This run uses the IHP SG13G2 PDK with a modified .lib file. The gates' delay, capacitance and power values were changed, so the results differ from those of the original IHP SG13G2. The other PDK files (.lef, .gds, wire RC) are unchanged.

## config.mk

```make
export PLATFORM = ihp-sg13g2
export DESIGN_NAME = cpu_prog_loader_flat
export DESIGN_NICKNAME = d
export VERILOG_FILES = /design/src/rtl/cpu_prog_loader_pkg.sv /design/src/rtl/cpu_prog_loader_if.sv /design/src/rtl/cpu_prog_loader.sv /design/src/flat_wrapper.sv
export SDC_FILE = /design/constraint.sdc
export NUM_CORES = 1
export LEC_CHECK = 0
export ABC_AREA = 1
export BUFFER_PORTS_ARGS = -buffer_cell sg13g2_buf_2
export CAP_MARGIN = 20
export CORE_MARGIN = 25
export CORE_UTILIZATION = 55
export CTS_BUF_LIST = sg13g2_buf_8
export DETAILED_ROUTE_END_ITERATION = 10
export LIB_FILES = /design/modified/sg13g2_stdcell_typ_1p20V_25C.lib
export PLACE_DENSITY = 0.8
export SYNTH_ARGS = -nofsm -noshare
export SYNTH_HDL_FRONTEND = slang
export SYNTH_SLANG_ARGS = --single-unit
```

## constraint.sdc

```tcl
create_clock -name clk -period 1.5 [get_ports clk]
set_input_delay 0.3 -clock clk [delete_from_list [all_inputs] [get_ports clk]]
set_output_delay 0.3 -clock clk [all_outputs]
set_load 0.005 [all_outputs]
```

## src/rtl/cpu_prog_loader_pkg.sv

```systemverilog
// Shared definitions for the CPU program loader: command bytes of the host framing protocol
// and the loader FSM state encoding.
package cpu_prog_loader_pkg;

  // Host command bytes (ASCII 'I', 'D', 'R').
  localparam logic [7:0] CMD_I = 8'h49;  // load instruction memory
  localparam logic [7:0] CMD_D = 8'h44;  // load data memory
  localparam logic [7:0] CMD_R = 8'h52;  // run CPU until halt or timeout

  typedef enum logic [2:0] {
    StIdle,
    StAddr,
    StCount,
    StHi,
    StLo,
    StWrite,
    StRun
  } state_e;

  // States in which the loader consumes stream bytes; WRITE and RUN stall the stream.
  function automatic logic accepts_bytes(state_e st);
    return (st != StWrite) && (st != StRun);
  endfunction

endpackage

```

## src/rtl/cpu_prog_loader_if.sv

```systemverilog
// Bundle of all loader-side signals: byte stream in, external memory write port out,
// CPU control/result, and host-visible status.
//   master : the loader (drives rx_ready, ex_*, cpu_rst_n and status)
//   slave  : the environment (drives rx_data/rx_valid and the CPU result inputs)
interface cpu_prog_loader_if #(
  parameter int unsigned AW = 8,
  parameter int unsigned DW = 16
) ();

  // Byte stream
  logic [7:0]    rx_data;
  logic          rx_valid;
  logic          rx_ready;
  // Instruction / data memory load port
  logic          ex_iwe;
  logic [AW-1:0] ex_iaddr;
  logic [DW-1:0] ex_idata;
  logic          ex_dwe;
  logic [AW-1:0] ex_daddr;
  logic [DW-1:0] ex_ddata;
  // CPU control and result
  logic          cpu_rst_n;
  logic [DW-1:0] cpu_out_r;
  logic          cpu_done;
  // Host status
  logic          busy;
  logic          run_done;
  logic          timeout;
  logic          cmd_err;
  logic          out_valid;
  logic [DW-1:0] out_data;
  logic [15:0]   cycle_count;

  modport master (
    input  rx_data, rx_valid, cpu_out_r, cpu_done,
    output rx_ready, ex_iwe, ex_iaddr, ex_idata, ex_dwe, ex_daddr, ex_ddata, cpu_rst_n,
    output busy, run_done, timeout, cmd_err, out_valid, out_data, cycle_count
  );

  modport slave (
    output rx_data, rx_valid, cpu_out_r, cpu_done,
    input  rx_ready, ex_iwe, ex_iaddr, ex_idata, ex_dwe, ex_daddr, ex_ddata, cpu_rst_n,
    input  busy, run_done, timeout, cmd_err, out_valid, out_data, cycle_count
  );

endinterface

```

## src/rtl/cpu_prog_loader.sv

```systemverilog
// Host-side driver of the CPU external load port. Parses a framed byte stream
//   CMD ['I'|'D'] ADDR COUNT {HI LO}xCOUNT   -> writes instruction or data memory
//   CMD 'R'                                  -> releases CPU reset until halt or timeout
// and latches the CPU's Out_R result and cycle count.
// Ports:
//   clk, rst_n : clock, asynchronous active-low reset
//   bus        : cpu_prog_loader_if master modport (stream, memory write port, CPU control,
//                status: busy/run_done/timeout/cmd_err/out_valid/out_data/cycle_count)
// All outputs are registered.
module cpu_prog_loader
  import cpu_prog_loader_pkg::*;
#(
  parameter int unsigned MAX_CYCLES = 16'hFFFF,
  parameter int unsigned AW         = 8,
  parameter int unsigned DW         = 16
) (
  input  logic                clk,
  input  logic                rst_n,
  cpu_prog_loader_if.master   bus
);

  localparam logic [15:0] LastCycle = 16'(MAX_CYCLES - 1);

  state_e        state_q, state_d;
  logic          rx_ready_q, rx_ready_d;
  logic          sel_dmem_q, sel_dmem_d;    // 1: current frame targets data memory
  logic [AW-1:0] addr_q, addr_d;
  logic [8:0]    words_q, words_d;          // words remaining, 256 representable
  logic [7:0]    hi_q, hi_d;
  logic          iwe_q, iwe_d;
  logic [AW-1:0] iaddr_q, iaddr_d;
  logic [DW-1:0] idata_q, idata_d;
  logic          dwe_q, dwe_d;
  logic [AW-1:0] daddr_q, daddr_d;
  logic [DW-1:0] ddata_q, ddata_d;
  logic          cpu_rst_n_q, cpu_rst_n_d;
  logic          busy_q, busy_d;
  logic          run_done_q, run_done_d;
  logic          timeout_q, timeout_d;
  logic          cmd_err_q, cmd_err_d;
  logic          out_valid_q, out_valid_d;
  logic [DW-1:0] out_data_q, out_data_d;
  logic [15:0]   cycle_count_q, cycle_count_d;

  logic          take;

  assign take = bus.rx_valid & rx_ready_q;

  always_comb begin
    state_d       = state_q;
    sel_dmem_d    = sel_dmem_q;
    addr_d        = addr_q;
    words_d       = words_q;
    hi_d          = hi_q;
    iwe_d         = 1'b0;
    iaddr_d       = iaddr_q;
    idata_d       = idata_q;
    dwe_d         = 1'b0;
    daddr_d       = daddr_q;
    ddata_d       = ddata_q;
    cpu_rst_n_d   = cpu_rst_n_q;
    run_done_d    = run_done_q;
    timeout_d     = timeout_q;
    cmd_err_d     = cmd_err_q;
    out_valid_d   = 1'b0;
    out_data_d    = out_data_q;
    cycle_count_d = cycle_count_q;

    unique case (state_q)
      StIdle: begin
        if (take) begin
          run_done_d = 1'b0;
          timeout_d  = 1'b0;
          cmd_err_d  = 1'b0;
          case (bus.rx_data)
            CMD_I: begin
              sel_dmem_d = 1'b0;
              state_d    = StAddr;
            end
            CMD_D: begin
              sel_dmem_d = 1'b1;
              state_d    = StAddr;
            end
            CMD_R: begin
              cycle_count_d = '0;
              cpu_rst_n_d   = 1'b1;
              state_d       = StRun;
            end
            default: cmd_err_d = 1'b1;
          endcase
        end
      end
      StAddr: begin
        if (take) begin
          addr_d  = AW'(bus.rx_data);
          state_d = StCount;
        end
      end
      StCount: begin
        if (take) begin
          words_d = (bus.rx_data == 8'h00) ? 9'd256 : {1'b0, bus.rx_data};
          state_d = StHi;
        end
      end
      StHi: begin
        if (take) begin
          hi_d    = bus.rx_data;
          state_d = StLo;
        end
      end
      StLo: begin
        // Strobe is registered, so it is visible exactly during the WRITE cycle.
        if (take) begin
          if (sel_dmem_q) begin
            dwe_d   = 1'b1;
            daddr_d = addr_q;
            ddata_d = DW'({hi_q, bus.rx_data});
          end else begin
            iwe_d   = 1'b1;
            iaddr_d = addr_q;
            idata_d = DW'({hi_q, bus.rx_data});
          end
          state_d = StWrite;
        end
      end
      StWrite: begin
        addr_d  = addr_q + 1'b1;
        words_d = words_q - 9'd1;
        state_d = (words_q == 9'd1) ? StIdle : StHi;
      end
      StRun: begin
        cycle_count_d = cycle_count_q + 16'd1;
        // A zero Out_R is indistinguishable from "no output" and is ignored.
        if (bus.cpu_out_r != '0) begin
          out_data_d  = bus.cpu_out_r;
          out_valid_d = 1'b1;
        end
        // Halt takes priority over the cycle limit.
        if (bus.cpu_done) begin
          run_done_d  = 1'b1;
          cpu_rst_n_d = 1'b0;
          state_d     = StIdle;
        end else if (cycle_count_q == LastCycle) begin
          timeout_d   = 1'b1;
          cpu_rst_n_d = 1'b0;
          state_d     = StIdle;
        end
      end
      default: begin
        cpu_rst_n_d = 1'b0;
        state_d     = StIdle;
      end
    endcase

    rx_ready_d = accepts_bytes(state_d);
    busy_d     = (state_d != StIdle);
  end

  always_ff @(posedge clk or negedge rst_n) begin
    if (!rst_n) begin
      state_q       <= StIdle;
      rx_ready_q    <= 1'b1;
      sel_dmem_q    <= 1'b0;
      addr_q        <= '0;
      words_q       <= '0;
      hi_q          <= '0;
      iwe_q         <= 1'b0;
      iaddr_q       <= '0;
      idata_q       <= '0;
      dwe_q         <= 1'b0;
      daddr_q       <= '0;
      ddata_q       <= '0;
      cpu_rst_n_q   <= 1'b0;
      busy_q        <= 1'b0;
      run_done_q    <= 1'b0;
      timeout_q     <= 1'b0;
      cmd_err_q     <= 1'b0;
      out_valid_q   <= 1'b0;
      out_data_q    <= '0;
      cycle_count_q <= '0;
    end else begin
      state_q       <= state_d;
      rx_ready_q    <= rx_ready_d;
      sel_dmem_q    <= sel_dmem_d;
      addr_q        <= addr_d;
      words_q       <= words_d;
      hi_q          <= hi_d;
      iwe_q         <= iwe_d;
      iaddr_q       <= iaddr_d;
      idata_q       <= idata_d;
      dwe_q         <= dwe_d;
      daddr_q       <= daddr_d;
      ddata_q       <= ddata_d;
      cpu_rst_n_q   <= cpu_rst_n_d;
      busy_q        <= busy_d;
      run_done_q    <= run_done_d;
      timeout_q     <= timeout_d;
      cmd_err_q     <= cmd_err_d;
      out_valid_q   <= out_valid_d;
      out_data_q    <= out_data_d;
      cycle_count_q <= cycle_count_d;
    end
  end

  assign bus.rx_ready    = rx_ready_q;
  assign bus.ex_iwe      = iwe_q;
  assign bus.ex_iaddr    = iaddr_q;
  assign bus.ex_idata    = idata_q;
  assign bus.ex_dwe      = dwe_q;
  assign bus.ex_daddr    = daddr_q;
  assign bus.ex_ddata    = ddata_q;
  assign bus.cpu_rst_n   = cpu_rst_n_q;
  assign bus.busy        = busy_q;
  assign bus.run_done    = run_done_q;
  assign bus.timeout     = timeout_q;
  assign bus.cmd_err     = cmd_err_q;
  assign bus.out_valid   = out_valid_q;
  assign bus.out_data    = out_data_q;
  assign bus.cycle_count = cycle_count_q;

endmodule

```

## src/flat_wrapper.sv

```systemverilog
// flat-port wrapper written by rule: the top's interface ports become plain ports
module cpu_prog_loader_flat import cpu_prog_loader_pkg::*;
#(
  parameter int unsigned MAX_CYCLES = 16'hFFFF,
  parameter int unsigned AW         = 8,
  parameter int unsigned DW         = 16
)
  (clk, rst_n, bus_rx_data, bus_rx_valid, bus_cpu_out_r, bus_cpu_done, bus_rx_ready, bus_ex_iwe, bus_ex_iaddr, bus_ex_idata, bus_ex_dwe, bus_ex_daddr, bus_ex_ddata, bus_cpu_rst_n, bus_busy, bus_run_done, bus_timeout, bus_cmd_err, bus_out_valid, bus_out_data, bus_cycle_count);
  cpu_prog_loader_if #(.AW(AW), .DW(DW)) bus_i ();
  input  logic clk;
  input  logic rst_n;
  input wire logic [$bits(bus_i.rx_data)-1:0] bus_rx_data;
  input wire logic [$bits(bus_i.rx_valid)-1:0] bus_rx_valid;
  input wire logic [$bits(bus_i.cpu_out_r)-1:0] bus_cpu_out_r;
  input wire logic [$bits(bus_i.cpu_done)-1:0] bus_cpu_done;
  output wire logic [$bits(bus_i.rx_ready)-1:0] bus_rx_ready;
  output wire logic [$bits(bus_i.ex_iwe)-1:0] bus_ex_iwe;
  output wire logic [$bits(bus_i.ex_iaddr)-1:0] bus_ex_iaddr;
  output wire logic [$bits(bus_i.ex_idata)-1:0] bus_ex_idata;
  output wire logic [$bits(bus_i.ex_dwe)-1:0] bus_ex_dwe;
  output wire logic [$bits(bus_i.ex_daddr)-1:0] bus_ex_daddr;
  output wire logic [$bits(bus_i.ex_ddata)-1:0] bus_ex_ddata;
  output wire logic [$bits(bus_i.cpu_rst_n)-1:0] bus_cpu_rst_n;
  output wire logic [$bits(bus_i.busy)-1:0] bus_busy;
  output wire logic [$bits(bus_i.run_done)-1:0] bus_run_done;
  output wire logic [$bits(bus_i.timeout)-1:0] bus_timeout;
  output wire logic [$bits(bus_i.cmd_err)-1:0] bus_cmd_err;
  output wire logic [$bits(bus_i.out_valid)-1:0] bus_out_valid;
  output wire logic [$bits(bus_i.out_data)-1:0] bus_out_data;
  output wire logic [$bits(bus_i.cycle_count)-1:0] bus_cycle_count;
  assign bus_i.rx_data = bus_rx_data;
  assign bus_i.rx_valid = bus_rx_valid;
  assign bus_i.cpu_out_r = bus_cpu_out_r;
  assign bus_i.cpu_done = bus_cpu_done;
  assign bus_rx_ready = bus_i.rx_ready;
  assign bus_ex_iwe = bus_i.ex_iwe;
  assign bus_ex_iaddr = bus_i.ex_iaddr;
  assign bus_ex_idata = bus_i.ex_idata;
  assign bus_ex_dwe = bus_i.ex_dwe;
  assign bus_ex_daddr = bus_i.ex_daddr;
  assign bus_ex_ddata = bus_i.ex_ddata;
  assign bus_cpu_rst_n = bus_i.cpu_rst_n;
  assign bus_busy = bus_i.busy;
  assign bus_run_done = bus_i.run_done;
  assign bus_timeout = bus_i.timeout;
  assign bus_cmd_err = bus_i.cmd_err;
  assign bus_out_valid = bus_i.out_valid;
  assign bus_out_data = bus_i.out_data;
  assign bus_cycle_count = bus_i.cycle_count;
  cpu_prog_loader #(.MAX_CYCLES(MAX_CYCLES), .AW(AW), .DW(DW)) u_core (.clk(clk), .rst_n(rst_n), .bus(bus_i));
endmodule
```

## ihp-sg13g2_excerpts/config.mk

```make
# Excerpt of ihp-sg13g2/config.mk
# A value set with ?= is a default, which the design's own settings replace.
export DONT_USE_CELLS += \
sg13g2_lgcp_1 \
sg13g2_sighold \
sg13g2_slgcp_1 \
sg13g2_dfrbp_2
export CORE_MARGIN ?= 17.5
export PLACE_DENSITY ?= 0.65
export MIN_ROUTING_LAYER    ?= Metal2
export MAX_ROUTING_LAYER    ?= Metal5
```

## ihp-sg13g2_excerpts/tech.lef

```lef
# Excerpt of ihp-sg13g2/lef/sg13g2_tech.lef
LAYER Metal1
  TYPE ROUTING ;
  DIRECTION HORIZONTAL ;
  PITCH 0.42 ;
  WIDTH 0.16 ;
END Metal1
LAYER Metal2
  TYPE ROUTING ;
  DIRECTION VERTICAL ;
  PITCH 0.48 ;
  WIDTH 0.20 ;
END Metal2
LAYER Metal3
  TYPE ROUTING ;
  DIRECTION HORIZONTAL ;
  PITCH 0.42 ;
  WIDTH 0.20 ;
END Metal3
LAYER Metal4
  TYPE ROUTING ;
  DIRECTION VERTICAL ;
  PITCH 0.48 ;
  WIDTH 0.20 ;
END Metal4
LAYER Metal5
  TYPE ROUTING ;
  DIRECTION HORIZONTAL ;
  PITCH 0.42 ;
  WIDTH 0.20 ;
END Metal5
# Excerpt of ihp-sg13g2/lef/sg13g2_stdcell.lef
SITE CoreSite
  CLASS CORE ;
  SIZE 0.48 BY 3.78 ;
END CoreSite
```

## ihp-sg13g2_excerpts/setRC.tcl

```tcl
# Excerpt of ihp-sg13g2/setRC.tcl
# Resistance in kohm and capacitance in pF, per um of wire. Final timing uses extracted values instead.
set_layer_rc -layer Metal2 -resistance 2.53519E-03 -capacitance 1.69121E-04
set_layer_rc -layer Metal3 -resistance 1.54329E-03 -capacitance 1.82832E-04
set_layer_rc -layer Metal4 -resistance 6.31424E-04 -capacitance 1.66454E-04
set_layer_rc -layer Metal5 -resistance 6.84051E-04 -capacitance 8.57431E-05
set_wire_rc -signal -resistance 2.07259E-03 -capacitance 1.73072E-04
set_wire_rc -clock -resistance 2.48603E-03 -capacitance 1.44812E-04
```

## ihp-sg13g2_excerpts/modified/cells.lib

```liberty
/* modified .lib: these are not the original PDK's values */
/* An excerpt, not the whole library; the values are the modified ones that the flow read. It holds,
   for a selection of cell families, the type with the most instances after synthesis of run 1. It
   also covers part of the worst setup path after synthesis of run 1. Delay tables are given for
   some arcs of that path, cut to the rows and columns near its slews and loads. Where several
   tables fit an arc's edges, the slowest sets its delay; tables that set no delay on this path are
   left out. Further tables are examples, with their first few index points only. Everything else is
   left out. */
/* /design/modified/sg13g2_stdcell_typ_1p20V_25C.lib (modified) */
library (sg13g2_stdcell_typ_1p20V_25C) {
  delay_model : table_lookup;
  capacitive_load_unit (1,pf);
  leakage_power_unit : "1pW";
  time_unit : "1ns";
  voltage_unit : "1V";
  nom_voltage : 1.2;
  power_lut_template (POWER_7x7ds1) {
    variable_1 : input_transition_time;
    variable_2 : total_output_net_capacitance;
  }
  lu_table_template (TIMING_DELAY_7x7ds1) {
    variable_1 : input_net_transition;
    variable_2 : total_output_net_capacitance;
  }
  power_lut_template (passive_POWER_7x1ds1) {
    variable_1 : input_transition_time;
  }
  cell (sg13g2_a22oi_1) {
    area : 10.8486;
    cell_leakage_power : 61.1006;
    pin (Y) {
      direction : "output";
      function : "!((A1*A2)+(B1*B2))";
      timing () {
        related_pin : "A1";
        timing_sense : negative_unate;
        timing_type : combinational;
        cell_rise (TIMING_DELAY_7x7ds1) {
          index_1 ("0.0186, 0.0966");
          index_2 ("0.001, 0.0234");
          values ( \
            "0.0730017, 0.250493", \
            "0.110738, 0.295456" \
          );
        }
      }
    }
    pin (A1) {
      direction : "input";
      capacitance : 0.00291739;
    }
    pin (A2) {
      direction : "input";
      capacitance : 0.00290995;
    }
    pin (B1) {
      direction : "input";
      capacitance : 0.0028556;
    }
    pin (B2) {
      direction : "input";
      capacitance : 0.00283447;
    }
  }
  cell (sg13g2_and2_1) {
    area : 9.072;
    cell_leakage_power : 105.96;
    pin (X) {
      direction : "output";
      function : "(A*B)";
      timing () {
        related_pin : "A";
        timing_sense : positive_unate;
        timing_type : combinational;
        cell_rise (TIMING_DELAY_7x7ds1) {
          index_1 ("0.0186, 0.0966");
          index_2 ("0.001, 0.0234");
          values ( \
            "0.0576788, 0.117521", \
            "0.0856839, 0.146373" \
          );
        }
      }
    }
    pin (A) {
      direction : "input";
      capacitance : 0.0020849;
    }
    pin (B) {
      direction : "input";
      capacitance : 0.00207962;
    }
  }
  cell (sg13g2_buf_2) {
    area : 9.072;
    pin (X) {
      direction : "output";
      function : "A";
      timing () {
        related_pin : "A";
        timing_sense : positive_unate;
        timing_type : combinational;
        cell_rise (TIMING_DELAY_7x7ds1) {
          index_1 ("0.0186, 0.0966, 0.174");
          index_2 ("0.001, 0.0468");
          values ( \
            "0.0655999, 0.147656", \
            "0.109405, 0.192726", \
            "0.137748, 0.222802" \
          );
        }
      }
    }
    pin (A) {
      direction : "input";
      capacitance : 0.00220018;
    }
  }
  cell (sg13g2_buf_4) {
    area : 14.5152;
    pin (X) {
      direction : "output";
      function : "A";
      timing () {
        related_pin : "A";
        timing_sense : positive_unate;
        timing_type : combinational;
        cell_rise (TIMING_DELAY_7x7ds1) {
          index_1 ("0.0186, 0.0966, 0.174");
          index_2 ("0.001, 0.0936");
          values ( \
            "0.0829094, 0.171372", \
            "0.131698, 0.221544", \
            "0.166221, 0.258961" \
          );
        }
      }
    }
    pin (A) {
      direction : "input";
      capacitance : 0.00310981;
    }
  }
  cell (sg13g2_buf_8) {
    area : 23.5872;
    cell_leakage_power : 595.713;
    pin (X) {
      direction : "output";
      function : "A";
    }
    pin (A) {
      direction : "input";
      capacitance : 0.00719526;
    }
  }
  cell (sg13g2_dfrbpq_1) {
    area : 48.9888;
    cell_leakage_power : 423.728;
    pin (Q) {
      direction : "output";
      function : "IQ";
      timing () {
        related_pin : "CLK";
        timing_sense : non_unate;
        timing_type : rising_edge;
        cell_rise (TIMING_DELAY_7x7ds1) {
          index_1 ("0.0186, 0.0966, 0.174");
          index_2 ("0.001, 0.0234, 0.039");
          values ( \
            "0.128176, 0.181676, 0.217195", \
            "0.158984, 0.212956, 0.24857", \
            "0.180033, 0.233905, 0.26951" \
          );
        }
      }
    }
    pin (CLK) {
      direction : "input";
      capacitance : 0.00274198;
      internal_power () {
        rise_power (passive_POWER_7x1ds1) {
          index_1 ("0.0186, 0.0966");
          values ( \
            "0.00574434, 0.00554346" \
          );
        }
      }
    }
    pin (D) {
      direction : "input";
      capacitance : 0.00140542;
    }
    pin (RESET_B) {
      direction : "input";
      capacitance : 0.00503579;
    }
    ff (IQ,IQN) {
      clear : "RESET_B'";
      clocked_on : "CLK";
      next_state : "D";
    }
  }
  cell (sg13g2_inv_1) {
    area : 5.4432;
    cell_leakage_power : 35.2818;
    pin (Y) {
      direction : "output";
      function : "!(A)";
      timing () {
        related_pin : "A";
        timing_sense : negative_unate;
        timing_type : combinational;
        cell_rise (TIMING_DELAY_7x7ds1) {
          index_1 ("0.0186, 0.0966");
          index_2 ("0.001, 0.0234, 0.039");
          values ( \
            "0.0261172, 0.107819, 0.162734", \
            "0.0505884, 0.161771, 0.218874" \
          );
        }
      }
    }
    pin (A) {
      direction : "input";
      capacitance : 0.00321154;
    }
  }
  cell (sg13g2_mux2_1) {
    area : 18.144;
    cell_leakage_power : 162.584;
    pin (X) {
      direction : "output";
      function : "(!S*A0)+(S*A1)";
      timing () {
        related_pin : "S";
        timing_sense : negative_unate;
        timing_type : combinational;
        when : "(A0 * !A1)";
        cell_fall (TIMING_DELAY_7x7ds1) {
          index_1 ("0.0186, 0.0966");
          index_2 ("0.001, 0.0234");
          values ( \
            "0.102569, 0.151466", \
            "0.127274, 0.176118" \
          );
        }
      }
    }
    pin (A0) {
      direction : "input";
      capacitance : 0.00244688;
    }
    pin (A1) {
      direction : "input";
      capacitance : 0.00253846;
    }
    pin (S) {
      direction : "input";
      capacitance : 0.00444427;
    }
  }
  cell (sg13g2_nand2_1) {
    area : 7.2576;
    cell_leakage_power : 39.8103;
    pin (Y) {
      direction : "output";
      function : "!(A*B)";
      timing () {
        related_pin : "A";
        timing_sense : negative_unate;
        timing_type : combinational;
        cell_rise (TIMING_DELAY_7x7ds1) {
          index_1 ("0.0186, 0.0966, 0.174");
          index_2 ("0.001, 0.0234");
          values ( \
            "0.0218093, 0.0833859", \
            "0.0419574, 0.124332", \
            "0.0520121, 0.156776" \
          );
        }
      }
      internal_power () {
        related_pin : "B";
        rise_power (POWER_7x7ds1) {
          index_1 ("0.0186, 0.0966");
          index_2 ("0.001, 0.0234, 0.039");
          values ( \
            "0.00122762, 0.00132047, 0.00130493", \
            "0.00113161, 0.0012348, 0.00123807" \
          );
        }
      }
    }
    pin (A) {
      direction : "input";
      capacitance : 0.00328996;
    }
    pin (B) {
      direction : "input";
      capacitance : 0.00339506;
    }
  }
  cell (sg13g2_nand4_1) {
    area : 10.8864;
    pin (Y) {
      direction : "output";
      function : "!(A*B*C*D)";
      timing () {
        related_pin : "D";
        timing_sense : negative_unate;
        timing_type : combinational;
        cell_fall (TIMING_DELAY_7x7ds1) {
          index_1 ("0.0966, 0.174");
          index_2 ("0.001, 0.0234");
          values ( \
            "0.104442, 0.278386", \
            "0.12144, 0.300899" \
          );
        }
      }
    }
    pin (A) {
      direction : "input";
      capacitance : 0.00327297;
    }
    pin (B) {
      direction : "input";
      capacitance : 0.00343179;
    }
    pin (C) {
      direction : "input";
      capacitance : 0.00345314;
    }
    pin (D) {
      direction : "input";
      capacitance : 0.00341925;
    }
  }
  cell (sg13g2_nor2_1) {
    area : 7.2576;
    cell_leakage_power : 53.071;
    pin (Y) {
      direction : "output";
      function : "!(A+B)";
    }
    pin (A) {
      direction : "input";
      capacitance : 0.00307109;
    }
    pin (B) {
      direction : "input";
      capacitance : 0.00294825;
    }
  }
  cell (sg13g2_nor4_1) {
    area : 10.8864;
    pin (Y) {
      direction : "output";
      function : "!(A+B+C+D)";
      timing () {
        related_pin : "A";
        timing_sense : negative_unate;
        timing_type : combinational;
        cell_rise (TIMING_DELAY_7x7ds1) {
          index_1 ("0.0186, 0.0966");
          index_2 ("0.001, 0.0234");
          values ( \
            "0.157583, 0.520339", \
            "0.191979, 0.555795" \
          );
        }
      }
    }
    pin (A) {
      direction : "input";
      capacitance : 0.00301662;
    }
    pin (B) {
      direction : "input";
      capacitance : 0.00303303;
    }
    pin (C) {
      direction : "input";
      capacitance : 0.00300205;
    }
    pin (D) {
      direction : "input";
      capacitance : 0.00286092;
    }
  }
  cell (sg13g2_o21ai_1) {
    area : 9.072;
    cell_leakage_power : 68.3856;
    pin (Y) {
      direction : "output";
      function : "!((A1+A2)*B1)";
      timing () {
        related_pin : "A1";
        timing_sense : negative_unate;
        timing_type : combinational;
        cell_rise (TIMING_DELAY_7x7ds1) {
          index_1 ("0.0186, 0.0966, 0.174");
          index_2 ("0.001, 0.0234");
          values ( \
            "0.0795414, 0.266116", \
            "0.113464, 0.304678", \
            "0.135522, 0.33768" \
          );
        }
      }
      internal_power () {
        related_pin : "B1";
        rise_power (POWER_7x7ds1) {
          index_1 ("0.0186, 0.0966");
          index_2 ("0.001, 0.0234");
          values ( \
            "0.00158805, 0.00206962", \
            "0.00144423, 0.0018483" \
          );
        }
      }
    }
    pin (A1) {
      direction : "input";
      capacitance : 0.0034727;
    }
    pin (A2) {
      direction : "input";
      capacitance : 0.00344082;
    }
    pin (B1) {
      direction : "input";
      capacitance : 0.00330592;
    }
  }
  cell (sg13g2_or2_1) {
    area : 9.072;
    cell_leakage_power : 60.8944;
    pin (X) {
      direction : "output";
      function : "(A+B)";
      timing () {
        related_pin : "A";
        timing_sense : positive_unate;
        timing_type : combinational;
        cell_rise (TIMING_DELAY_7x7ds1) {
          index_1 ("0.0186, 0.0966");
          index_2 ("0.001, 0.0234");
          values ( \
            "0.0434024, 0.0942026", \
            "0.0720184, 0.123222" \
          );
        }
      }
    }
    pin (A) {
      direction : "input";
      capacitance : 0.00204906;
    }
    pin (B) {
      direction : "input";
      capacitance : 0.00190661;
    }
  }
  cell (sg13g2_xnor2_1) {
    area : 14.5152;
    cell_leakage_power : 91.5405;
    pin (Y) {
      direction : "output";
      function : "!(A^B)";
      timing () {
        related_pin : "A";
        timing_sense : non_unate;
        timing_type : combinational;
        cell_rise (TIMING_DELAY_7x7ds1) {
          index_1 ("0.0186, 0.0966, 0.174");
          index_2 ("0.001, 0.0234");
          values ( \
            "0.0761545, 0.260981", \
            "0.114713, 0.306016", \
            "0.138666, 0.344914" \
          );
        }
      }
    }
    pin (A) {
      direction : "input";
      capacitance : 0.00489096;
    }
    pin (B) {
      direction : "input";
      capacitance : 0.00442683;
    }
  }
}
```

Results with the modified .lib:
## After elaboration in Yosys (flattened, before gate mapping)

Index checks and enable logic that the tools add are counted.

- Register bits after elaboration: 118
- Bits of input ports: 28
- Output and inout bits: 89
- Word-level logic and storage cells: 110

- Add/sub/neg operators: 3
- Eq/ne operators: 21
- Mux-type cells: 39
- Bitwise operators: 3
- Reduce and logical (&&, ||, !) cells: 24

Operators by type and width:

| operator | count |
|---|---|
| $mux 16 | 2 |
| $pmux 16 s2 | 1 |
| $eq 8x7->1 const B | 3 |
| $mux 3 | 7 |
| $pmux 3 s7 | 1 |
| $mux 9 | 2 |
| $pmux 9 s2 | 1 |
| $mux 1 | 17 |
| $add 16x1->16 const B | 1 |
| $eq 16x16->1 const B | 1 |
| $pmux 8 s2 | 1 |
| $reduce_bool 16->1 | 1 |
| $reduce_and 3->1 | 5 |
| $ne 2x1->1 const B | 5 |
| $reduce_and 2->1 | 5 |
| $eq 3x3->1 const B | 3 |
| $eq 9x1->1 const B | 1 |
| $sub 9x1->9 const B | 1 |
| $add 8x1->8 const B | 1 |
| $logic_not 8->1 | 1 |
| $mux 8 | 1 |
| $reduce_and 4->1 | 2 |
| $reduce_bool 2->1 | 4 |
| $eq 3x2->1 const B | 2 |
| 16 further kinds | 21 |

## Longest topological paths before layout

Gate-level depths: netlist of run 1.

- Depth in word-level cells: 7
- Mapped depth: 10
- Gate-level depth less buffers: 9

## Worst setup path before layout of run 1

Ideal clock, no wire load.

- Path kind: in2reg
- Start: in bus_cpu_out_r[10]
- End: reg u_core.out_data_q[10], in the netlist u_core.bus.out_data[10]
- Library setup time: 0.097 ns
- Arrival: 1.100 ns
- Setup slack: 0.303 ns
- Cell stages on the path: 6
- Cells stage by stage: nor4_1 > nand4_1 > nand2_1 > buf_2 > buf_4 > mux2_1

- Word-level cells in the longest chain between the ends: 2

Ends and longest elaborated chain:

| element | line | text |
|---|---|---|
| start: declaration | flat_wrapper.sv:14 | `input wire logic [$bits(bus_i.cpu_out_r)-1:0] bus_cpu_out_r;` |
| $reduce_bool 16->1 | cpu_prog_loader.sv:134 | `if (bus.cpu_out_r != '0) begin` |
| $reduce_and 2->1 (no line) | n/a |  |
| end signal: assignment | cpu_prog_loader.sv:200 | `out_data_q <= out_data_d;` |
| end: declaration | cpu_prog_loader.sv:42 | `logic [DW-1:0] out_data_q, out_data_d;` |

Several ways; a longest one is shown, not always the timed one.
A chain may end at the register's enable or synchronous reset.

## Worst setup path after layout of run 1

- Start: reg u_core.state_q[1]
- End: reg u_core.ddata_q[6], in the netlist u_core.bus.ex_ddata[6]

- Word-level cells in the longest chain between the ends: 2

Ends and longest elaborated chain:

| element | line | text |
|---|---|---|
| start: declaration | cpu_prog_loader.sv:24 | `state_e state_q, state_d;` |
| start signal: assignment | cpu_prog_loader.sv:161 | `state_q <= StIdle;` |
| start signal: assignment | cpu_prog_loader.sv:182 | `state_q <= state_d;` |
| $eq 3x3->1 | cpu_prog_loader.sv:69 | `unique case (state_q)` |
| $reduce_and 3->1 (no line) | n/a |  |
| end signal: assignment | cpu_prog_loader.sv:193 | `ddata_q <= ddata_d;` |
| end: declaration | cpu_prog_loader.sv:35 | `logic [DW-1:0] ddata_q, ddata_d;` |

Every way passes these cells.

## Use of the excerpt's cells after synthesis of run 1

Instances and area:

| cell | count | area (um^2) |
|---|---|---|
| dfrbpq_1 | 118 | 5780.7 |
| nand2_1 | 118 | 856.4 |
| o21ai_1 | 88 | 798.3 |
| inv_1 | 53 | 288.5 |
| nor2_1 | 26 | 188.7 |
| mux2_1 | 18 | 326.6 |
| nand4_1 | 11 | 119.8 |
| buf_8 | 10 | 235.9 |
| buf_2 | 9 | 81.6 |
| buf_4 | 8 | 116.1 |
| a22oi_1 | 8 | 86.8 |
| and2_1 | 8 | 72.6 |
| nor4_1 | 5 | 54.4 |
| or2_1 | 2 | 18.1 |
| xnor2_1 | 1 | 14.5 |
| other types (14) | 95 | 912.6 |
| all cells | 578 | 9951.7 |

## Slew, load and delay along the worst setup path after synthesis of run 1

Ideal clock, no wire load.

- Path kind: in2reg
- Input arrival: 0.3000 ns

Arcs:

| cell | timing arc | transitions | input transition (ns) | fanout | load capacitance (pF) | cell delay (ns) |
|---|---|---|---|---|---|---|
| nor4_1 | A to Y | fall to rise | 0.0000 | 1 | 0.0036 | 0.1908 |
| nand4_1 | D to Y | rise to fall | 0.1657 | 1 | 0.0032 | 0.1375 |
| nand2_1 | A to Y | fall to rise | 0.0917 | 1 | 0.0022 | 0.0452 |
| buf_2 | A to X | rise to rise | 0.0337 | 8 | 0.0346 | 0.1345 |
| buf_4 | A to X | rise to rise | 0.0944 | 10 | 0.0436 | 0.1717 |
| mux2_1 | S to X | rise to fall | 0.0721 | 1 | 0.0014 | 0.1204 |

- Arrival: 1.1001 ns
- Data required time: 1.4026 ns
- Setup slack: 0.3025 ns

Results with the modified .lib:
==> results of run 1 <==
==> through the flow <==
step                      instances  area (sq um)  power, mW
after floorplan                 578          9950       4.47
after global placement          728         11000       5.23
after detailed placement        728         11000       5.35
after CTS                       787         12200       7.83
after global routing            787         12200       8.34
final                           787         12200       7.77
==> flip-flops by register name (all words and copies together), names as in the netlist <==
signal	cells
u_core.bus.ex_ddata	16
u_core.bus.rx_ready	1
u_core.bus.out_data	16
u_core.bus.ex_daddr	8
u_core.state_q	3
u_core.bus.ex_idata	16
u_core.bus.ex_iwe	1
u_core.bus.cmd_err	1
u_core.bus.ex_dwe	1
u_core.bus.out_valid	1
u_core.hi_q	8
u_core.sel_dmem_q	1
u_core.words_q	9
u_core.bus.run_done	1
u_core.bus.ex_iaddr	8
u_core.addr_q	8
u_core.bus.busy	1
u_core.bus.timeout	1
u_core.bus.cpu_rst_n	1
u_core.bus.cycle_count	16
==> layout make-up <==
class	instances	share of cell area, %
Clock buffer	49	9.44
Multi-Input combinational cell	368	27.4
Sequential cell	118	47.2
Inverter	63	3.04
Timing Repair Buffer	179	12.5
Clock inverter	10	0.445
==> layer usage <==
layer	track usage, %	vias up	part of all wire (%)
Metal5	0	-	0
Metal2	20.4	2136	51
Metal3	13.8	111	47
Metal4	0.0795	0	2.9
Metal1	-	2403	-
==> cell usage after synthesis (7+ instances only) <==
master,number
a22oi_1,8
and2_1,8
buf_2,9
buf_4,8
buf_8,10
dfrbpq_1,118
inv_1,53
inv_2,7
mux2_1,18
nand2_1,118
nand3_1,36
nand4_1,11
nor2_1,26
nor2_2,11
nor3_1,8
o21ai_1,88
==> worst paths after layout <==
kind | to | slack, ns
worst min-delay path | u_core.bus.out_data[2] | 0.15
worst max register to register | u_core.bus.ex_ddata[6] | 0.20
worst max-delay path | u_core.bus.ex_ddata[6] | 0.20
max in group asynchronous | u_core.bus.ex_ddata[12] | 0.72
min in group asynchronous | u_core.bus.run_done | 0.35
worst min register to register | u_core.bus.out_data[12] | 0.25
==> worst max-delay path: stages, from the launching register on <==
cell,delay [ns]
dfrbpq_1,0.21
nor3_2,0.19
nand2_2,0.12
nor2_2,0.12
inv_2,0.10
buf_2,0.16
buf_1,0.16
o21ai_1,0.13
==> power by group through the flow <==
stage          Combinational, mW  Sequential (mW)  Clock [mW]
2_1_floorplan               1.14             3.33           0
3_3_place_gp                1.81             3.42           0
3_5_place_dp                1.91             3.44           0
4_1_cts                     1.92             3.44        2.47
5_1_grt                     2.16             3.53        2.65
6_report                    1.88             3.44        2.44
==> cells by family after synthesis <==
logic type	synth area share (%)
muxes	3.28
DFF	58.1
and+or+nand+nor	20.8
xor gates and xnor gates	0.146
buffers and inverters	8.24
AOI/OAI and AO/OA	9.44
==> key figures, run 1 <==
Outcome
  – Status: complete, but fails checks
  – Violated checks: max-fanout violations

Cells and area
  – # diodes: 0
  – Net count, final: ~810
  – Register area: 5780 sq um
  – Post-layout util: 69.1%
  – Most common cell after layout, fill and taps aside: buf_2
  – Share of cells above drive strength 1: 25.9%
  – Area of the multi-input gates: 3350 sq um
  – Most frequent cells in the layout: buf_2 (126), nand2_1 (118), dfrbpq_1 (118)
  – Area Overhead vs Synth: 23.0%
  – Layout fillers: 809

Pwr
  – Peak supply drop: about 11000 uV
  – Seq pwr share: about 44%
  – Comb pwr share: 24.3%
  – Psw: 2.74 mW
  – Int Power: ~5 mW
  – Pwr dens: 634 nW/um^2
  – Switching share of total power: 35.2%
  – Pleak: roughly 290 nW
  – Clock power frac: 31.4%

Placed design
  – Dpl hpwl: 16300 um
  – Pre-CTS setup slack: 0.0677 ns
  – RD Place Congestion: around 0.6
  – I/O Buffers: between 100 and 150

Timing
  – Setup violators final: 0
  – RSZ-0062 raised after global routing: no
  – Setup ws final: 0.199 ns
  – Pins over their fanout limit: 1
  – Achievable clock frequency: roughly 770 MHz
  – Tmin final: 1.30 ns
  – Final Hold Vio Count: 0
  – Worst slew margin: 88.9%
  – Final period util: 86.7%
  – Worst Skew: 0.0111 ns
  – Worst Tran Pin Value: 0.278 ns
  – Hold_ws: 0.146 ns
  – Slew Viols, Final: 0
  – Setup_tns: 0 ns

Global routing
  – Largest net degree at the start of global routing: 17
  – First-pass GRT wire length: 32800 um
  – Global route overflow: 0
  – Initial antenna violation count: 0
  – GRT Total Usage: 8.39%
  – Number of global-route vias before repair: 4854

Setup path
  – CP Max Fanout: 8
  – CP Capture Type: register
  – CP Data Arrival Time: ~1.5 ns
  – Worst path required time: ~1.7 ns
  – Crit path kind: reg -> reg
  – R2r startpoint: u_core.state_q[1]
  – Startpoint type of the worst setup path: register
  – Reg2Reg Depth: 7
  – CP Launch Point: u_core.state_q[1]

Worst hold path
  – Hold Startpoint: bus_cpu_out_r[2]
  – HP Class: in -> reg
  – Min-Delay Path Depth: 2

Detailed routing
  – Final wirelength: 21000 um
  – Vias per inst: 5.91
  – Initial DRC count: 232
  – Metal3 WL post-DR: just under 10000 um
  – Vias: 4650
  – Final routed DRC violation total: 0
  – Routed len/inst: 26.7 um
  – Metal2 WL: 10600 um
  – Drt pass-1 iters: 4
  – Metal4 routed WL: between 600 and 700 um
  – Antenna Violating Nets Remaining: 0

Clock network
  – H-tree depth: 5
  – Worst-Skew Late Latency: 0.34 ns
  – Cts hold-fix bufs: 0
  – CTS root buffer: buf_8
  – Clock Tree Buf Depth: 3
  – PostCTS Resize Cnt: 0
  – # clock sinks: 118
  – Number of CTS-inserted buffers: 49
  – CTS tree: done
  – Post-CTS Setup Bufs: 0
  – CTS clk-pin slew, worst paths: 0.03 ns

Floorplanning
  – Die H: 185 um
  – # IOs: 117
  – Row cnt: 35
  – Well-Tap Cells: 0
  – Initial Util: 56.2%
  – Core area: 17700 sq um
  – Die width: 185 um
  – Die area: 34000 sq um

Yosys
  – Syn avg cell area: around 17 sq um
  – Count of warnings emitted by yosys: 1
  – Area leader, netlist: dfrbpq_1
  – Area contributors post-synth: dfrbpq_1 (58%), nand2_1 (8.6%), o21ai_1 (8.0%), mux2_1 (3.3%), nand3_1 (3.3%)
  – Number of synthesized register bits: ~120
  – Prevailing post-synth register cell: dfrbpq_1
  – Seq/Total Area, Yosys: 58.1%
  – Synth cell types: 29
  – Synthesized Nets: 606
  – Synth top area share: 58.1%
  – Post-Syn Area: ~10000 sq um
  – Cells after Synth: approximately 580

Job
  – Number of max-cap violations: 0
Power figures use the tool's default switching activity.
==> inputs of run 2 (changes only) <==
--- a/config.mk
+++ b/config.mk
@@ -14,6 +14,7 @@
 export DETAILED_ROUTE_END_ITERATION = 10
 export LIB_FILES = /design/modified/sg13g2_stdcell_typ_1p20V_25C.lib
 export PLACE_DENSITY = 0.8
+export SETUP_SLACK_MARGIN = 0.5
 export SYNTH_ARGS = -nofsm -noshare
 export SYNTH_HDL_FRONTEND = slang
 export SYNTH_SLANG_ARGS = --single-unit
==> constraint.sdc (replaced) <==
create_clock -name clk -period 1.25 [get_ports clk]
set_input_delay 0.25 -clock clk [delete_from_list [all_inputs] [get_ports clk]]
set_output_delay 0.25 -clock clk [all_outputs]
set_load 0.005 [all_outputs]
Results with the modified .lib:
==> run 2 against run 1 <==
Net effect: worst hold slack lost 0.057 ns; via count grew 59%; the run ends with max-fanout violations, negative setup slack unresolved; fmax shrank 5.7%; die area is the same; largest cell class unchanged; critical endpoint is now u_core.bus.ex_ddata[5]; wire length grew 120%.
==> key figures, run 2 (synthesized netlist as in run 1, its figures left out) <==
Outcome
  – Status: complete, but fails checks (unchanged)
  – Violated checks: max-fanout violations, negative setup slack (was max-fanout violations)

Setup path
  – CP Max Fanout: 6 (was 8)
  – Worst path required time: 1.49 ns (was 1.72 ns)
  – CP Data Arrival Time: 1.62 ns (was 1.52 ns)
  – Crit path kind: reg -> reg (unchanged)
  – Worst-path cell chain: nor3_2 -> nand2_2 -> nor2_2 -> inv_4 -> buf_16 -> buf_1 -> buf_8 -> o21ai_1 (was nor3_2 -> nand2_2 -> nor2_2 -> inv_2 -> buf_2 -> buf_1 -> o21ai_1)
  – CP Capture Type: register (unchanged)
  – CP peak stage delay: 0.20 ns (was 0.21 ns)
  – Startpoint type of the worst setup path: register (unchanged)
  – Slowest cell on the critical path: nor3_2 (was dfrbpq_1)

Clock network
  – H-tree depth: 5 (unchanged)
  – Cts hold-fix bufs: 0 (unchanged)
  – # clock sinks: 118 (unchanged)
  – Worst-Skew Late Latency: 0.36 ns (was 0.34 ns)
  – CTS tree: done (unchanged)
  – Number of CTS-inserted buffers: 49 (unchanged)
  – CTS root buffer: buf_8 (unchanged)
  – CTS clk-pin slew, worst paths: 0.04 ns (was 0.03 ns)
  – Clock Tree Buf Depth: 3 (unchanged)

Detailed routing
  – Vias per inst: 7.25 (was 5.91)
  – Antenna Violating Nets Remaining: 0 (unchanged)
  – Final routed DRC violation total: 0 (unchanged)
  – Initial DRC count: 987 (was 232)
  – Vias: 7411 (was 4650)
  – Routed len/inst: 44.8 um (was 26.7 um)
  – Drt pass-1 iters: 5 (was 4)
  – Final wirelength: 45700 um (was 21000 um)

Cells and area
  – Layout Cells excl Fill: 1022 (was 787)
  – Most frequent cells in the layout: buf_1 (201), buf_8 (180), o21ai_1 (88) (was buf_2 (126), nand2_1 (118), dfrbpq_1 (118))
  – # diodes: 0 (unchanged)
  – Final Cell Area: 17000 sq um (was 12200 sq um)
  – Share of cells above drive strength 1: 45.4% (was 25.9%)
  – Area Overhead vs Synth: 71.2% (was 23.0%)
  – Most common cell after layout, fill and taps aside: buf_1 (was buf_2)
  – Net count, final: 1041 (was 807)
  – Post-layout util: 96.1% (was 69.1%)

Floorplanning
  – Die width: 185 um (unchanged)
  – Die H: 185 um (unchanged)
  – Initial Util: 56.2% (unchanged)
  – Well-Tap Cells: 0 (unchanged)
  – Row cnt: 35 (unchanged)
  – Die area: 34000 sq um (unchanged)
  – # IOs: 117 (unchanged)
  – Core area: 17700 sq um (unchanged)

Timing
  – Setup violators final: 47 (was 0)
  – Setup ws final: -0.130 ns (was 0.199 ns)
  – Final period util: 110% (was 86.7%)
  – RSZ-0062 raised after global routing: yes (was no)
  – Achievable clock frequency: 725 MHz (was 769 MHz)
  – Pins over their fanout limit: 1 (unchanged)
  – Hold_ws: 0.0891 ns (was 0.146 ns)
  – Worst slew margin: 86.2% (was 88.9%)
  – Worst Tran Pin Value: 0.346 ns (was 0.278 ns)
  – Tmin final: 1.38 ns (was 1.30 ns)
  – Final Hold Vio Count: 0 (unchanged)
  – Slew Viols, Final: 0 (unchanged)
  – Worst Skew: 0.0160 ns (was 0.0111 ns)

Global routing
  – Number of global-route vias before repair: 6331 (was 4854)
  – Global route overflow: 0 (unchanged)
  – Initial antenna violation count: 0 (unchanged)
  – Largest net degree at the start of global routing: 17 (unchanged)
  – First-pass GRT wire length: 49700 um (was 32800 um)
  – GRT Total Usage: 13.3% (was 8.39%)

Placed design
  – Post-Place Cell Area: 11500 sq um (was 11000 sq um)
  – I/O Buffers: 116 (unchanged)
  – RD Place Congestion: 0.557 (was 0.588)
  – DP Cell Count: 746 (was 728)
  – Pre-CTS setup slack: -0.0154 ns (was 0.0677 ns)
  – Dpl hpwl: 16900 um (was 16300 um)

Pwr
  – Peak supply drop: 12000 uV (was 10800 uV)
  – Pleak: 242 nW (was 289 nW)
  – Pwr dens: 765 nW/um^2 (was 634 nW/um^2)

Job
  – Number of max-cap violations: 0 (unchanged)

Worst hold path
  – HP Class: in -> reg (unchanged)
==> run 2: final cells by class <==
class,count,area (sq um)
timing repair buffer,413,5680
clock inverter,11,59.9
fill,226,684
sequential,118,5930
clock buffer,49,1160
multi-input combinational,368,3690
inverter,63,512
==> run 2: worst paths after layout <==
check                      slack [ns]  cells past startpoint                 endpoint                     from
setup reg to reg                -0.13                      8   u_core.bus.ex_ddata[5]        u_core.state_q[0]
min in group asynchronous        0.16                      1  u_core.bus.out_data[10]                    rst_n
hold reg to reg                  0.25                      1  u_core.bus.out_data[10]  u_core.bus.out_data[10]
hold / removal                   0.09                      2  u_core.bus.out_data[10]        bus_cpu_out_r[10]
max in group asynchronous        0.42                      3           u_core.hi_q[1]                    rst_n
setup / recovery                -0.13                      8   u_core.bus.ex_ddata[5]        u_core.state_q[0]
==> run 2: critical path: cells and delay by family (launching register included) <==
kind                   cells  cell delay, ns
buffers and inverters      4            0.49
AND/OR/NAND/NOR            3            0.48
flip-flops                 1            0.18
AO/OA/AOI/OAI              1            0.12
==> run 2: what timing repair did <==
action / 4_1_cts / 5_1_grt
endpoints found under the setup margin: 205 / 216
setup buffers: 156 / 60
pin swaps: 48 / 40
resized for setup: 225 / 138
==> run 2: metal layers <==
| metal | routed length [um] | GRT usage [%] | part of all wire [%] |
|---|---|---|---|
| Metal2 | 19500 | 34.9 | 43 |
| Metal3 | 17400 | 17.7 | 38 |
| Metal4 | 8650 | 2.82 | 19 |
| Metal5 | 214 | 0 | 0.47 |
==> run 2: report_power, final <==
group / switching [mW] / internal, mW
sequential: 0.871 / 3.67
combinational: 3.03 / 2.07
clock: 1.70 / 1.68
total: 5.60 / 7.42
==> run 2: per-stage QoR <==
step	power [mW]	TNS [ns]
final	13.0	-2.25
after global routing	13.4	-5.04
after detailed placement	6.58	-0.0233
after global placement	6.40	0
after floorplan	5.54	0
after CTS	10.6	0
==> inputs of run 3 (changes only) <==
==> constraint.sdc (replaced) <==
create_clock -name clk -period 1.55 [get_ports clk]
set_input_delay 0.31 -clock clk [delete_from_list [all_inputs] [get_ports clk]]
set_output_delay 0.31 -clock clk [all_outputs]
set_load 0.005 [all_outputs]
Results with the modified .lib:
==> run 3 against run 2 <==
Net effect: the run ends with max-fanout violations unresolved; worst setup slack better by 0.39 ns; sequential share of layout area grew 6.3 points; count of clock-buffer cells in the layout unchanged; clock power down 28%; wire length is 39% lower; worst hold slack better by 0.071 ns; power shrank 37%; fmax increased by 7.1%; critical path depth rose by 1; non-clock buffer count fell by 130; flip-flop and latch count did not move; register-to-register slack improved by 0.39 ns; critical path type unchanged.
==> key figures, run 3 (synthesized netlist as in run 1, its figures left out) <==
Floorplanning
  – Row cnt: 35 (unchanged)
  – Die area: 34000 sq um (unchanged)
  – Initial Util: 56.2% (unchanged)
  – Die H: 185 um (unchanged)
  – Well-Tap Cells: 0 (unchanged)
  – Core area: 17700 sq um (unchanged)
  – # IOs: 117 (unchanged)
  – Die width: 185 um (unchanged)

Setup path
  – Startpoint type of the worst setup path: register (unchanged)
  – CP Max Fanout: 6 (unchanged)
  – Worst-path cell chain: buf_1 -> nand3_1 -> inv_2 -> buf_8 -> buf_1 -> nor2_2 -> a21oi_1 -> nand3_1 -> and2_1 (was nor3_2 -> nand2_2 -> nor2_2 -> inv_4 -> buf_16 -> buf_1 -> buf_8 -> o21ai_1)
  – CP Data Arrival Time: 1.53 ns (was 1.62 ns)
  – Worst path required time: 1.79 ns (was 1.49 ns)
  – Slowest cell on the critical path: dfrbpq_2 (was nor3_2)
  – Crit path kind: reg -> reg (unchanged)
  – CP peak stage delay: 0.18 ns (was 0.20 ns)
  – CP Capture Type: register (unchanged)
  – Reg2Reg Depth: 9 (was 8)

Detailed routing
  – Vias per inst: 6.46 (was 7.25)
  – Routed len/inst: 31.4 um (was 44.8 um)
  – Antenna Violating Nets Remaining: 0 (unchanged)
  – Final wirelength: 28000 um (was 45700 um)
  – Final routed DRC violation total: 0 (unchanged)
  – Drt pass-1 iters: 4 (was 5)
  – Vias: 5759 (was 7411)
  – Initial DRC count: 404 (was 987)

Global routing
  – Global route overflow: 0 (unchanged)
  – GRT Total Usage: 9.73% (was 13.3%)
  – Number of global-route vias before repair: 5311 (was 6331)
  – First-pass GRT wire length: 37600 um (was 49700 um)
  – Largest net degree at the start of global routing: 17 (unchanged)
  – Initial antenna violation count: 0 (unchanged)

Clock network
  – CTS clk-pin slew, worst paths: 0.03 ns (was 0.04 ns)
  – # clock sinks: 118 (unchanged)
  – CTS root buffer: buf_8 (unchanged)
  – Cts hold-fix bufs: 0 (unchanged)
  – CTS tree: done (unchanged)
  – H-tree depth: 5 (unchanged)
  – Number of CTS-inserted buffers: 49 (unchanged)
  – Worst-Skew Late Latency: 0.34 ns (was 0.36 ns)
  – Clock Tree Buf Depth: 3 (unchanged)

Cells and area
  – Net count, final: 911 (was 1041)
  – Most frequent cells in the layout: buf_2 (135), buf_1 (111), dfrbpq_1 (106) (was buf_1 (201), buf_8 (180), o21ai_1 (88))
  – Most common cell after layout, fill and taps aside: buf_2 (was buf_1)
  – Layout fillers: 599 (was 226)
  – Area Overhead vs Synth: 41.8% (was 71.2%)
  – # diodes: 0 (unchanged)
  – Layout Cells excl Fill: 891 (was 1022)
  – Share of cells above drive strength 1: 35.7% (was 45.4%)

Timing
  – Tmin final: 1.29 ns (was 1.38 ns)
  – Worst Tran Pin Value: 0.261 ns (was 0.346 ns)
  – Hold_ws: 0.160 ns (was 0.0891 ns)
  – Pins over their fanout limit: 1 (unchanged)
  – Setup ws final: 0.262 ns (was -0.130 ns)
  – Worst Skew: 0.0108 ns (was 0.0160 ns)
  – Final Hold Vio Count: 0 (unchanged)
  – Setup violators final: 0 (was 47)
  – Slew Viols, Final: 0 (unchanged)
  – Final period util: 83.1% (was 110%)
  – Worst slew margin: 89.6% (was 86.2%)
  – Achievable clock frequency: 776 MHz (was 725 MHz)
  – Setup_tns: 0 ns (was -2.25 ns)
  – RSZ-0062 raised after global routing: yes (unchanged)

Pwr
  – Int Power: 5.11 mW (was 7.42 mW)
  – Pwr dens: 584 nW/um^2 (was 765 nW/um^2)
  – Clock power frac: 29.6% (was 25.9%)
  – Seq pwr share: 40.9% (was 34.9%)
  – Switching share of total power: 38.0% (was 43.0%)
  – Peak supply drop: 6920 uV (was 12000 uV)
  – Psw: 3.13 mW (was 5.60 mW)
  – Pleak: 262 nW (was 242 nW)
  – Total Power: 8.25 mW (was 13.0 mW)
  – Comb pwr share: 29.5% (was 39.2%)

Outcome
  – Violated checks: max-fanout violations (was max-fanout violations, negative setup slack)
  – Status: complete, but fails checks (unchanged)

Placed design
  – Pre-CTS setup slack: 0.103 ns (was -0.0154 ns)
  – DP Cell Count: 727 (was 746)
  – I/O Buffers: 116 (unchanged)
  – Dpl hpwl: 16500 um (was 16900 um)
  – RD Place Congestion: 0.579 (was 0.557)

Job
  – Number of max-cap violations: 0 (unchanged)

Worst hold path
  – Min-Delay Path Depth: 2 (unchanged)
  – HP Class: in -> reg (unchanged)
[run 3: cell count changes in the layout (fill, tap and decap cells not counted), sizes merged]
cell / change
buf: -130
inv: -1
[run 3: critical path, delay by kind of cell (launching register included)]
kind | cells | cell delay [ns]
buffers and inverters | 4 | 0.48
AND/OR/NAND/NOR | 4 | 0.39
flip-flops | 1 | 0.18
AO/OA/AOI/OAI | 1 | 0.14
[run 3: per-stage QoR]
step                area (sq um)  utilization (%)
floorplan                  10200                -
global placement           11100             62.7
detailed placement         11100             62.7
CTS                        13500             76.2
global route               14100             79.6
finish                     14100             79.6
[run 3: cell type report]
type	instances	area (sq um)	area share [%]
Clock buffer	49	1160	8.19
Clock inverter	10	54.4	0.386
Inverter	63	417	2.96
Multi-Input combinational cell	368	3590	25.4
Sequential cell	118	5800	41.1
Timing Repair Buffer	283	3090	21.9
[run 3: power groups by stage]
stage          Clock, mW  Sequential, mW  Combinational, mW
2_1_floorplan          0            3.22               1.13
3_3_place_gp           0            3.30               1.76
3_5_place_dp           0            3.32               1.85
4_1_cts             2.40            3.34               2.11
5_1_grt             2.59            3.45               2.72
6_report            2.44            3.38               2.43
[run 3: routing by layer]
layer | up-vias | GRT usage [%] | wire length (um)
Metal2 | 2719 | 24.9 | 13700
Metal3 | 392 | 14.8 | 11700
Metal1 | 2634 | - | -
Metal5 | - | 0 | 94
Metal4 | 14 | 0.384 | 2430
[run 3: worst paths after layout]
check,from,to,slack [ns]
worst max-delay path,u_core.state_q[0],u_core.addr_q[7],0.26
max in group asynchronous,rst_n,u_core.bus.ex_iaddr[0],0.68
worst min register to register,u_core.bus.out_data[4],u_core.bus.out_data[4],0.24
worst min-delay path,bus_cpu_out_r[1],u_core.bus.out_data[1],0.16
min in group asynchronous,rst_n,u_core.bus.cycle_count[13],0.38
worst max register to register,u_core.state_q[0],u_core.addr_q[7],0.26
[run 3: what timing repair did]
action,CTS,global route
endpoints found under the hold margin,0,0
pin swaps,29,27
gates resized for setup,107,63
setup buffers,71,34
setup endpoints to repair,105,117
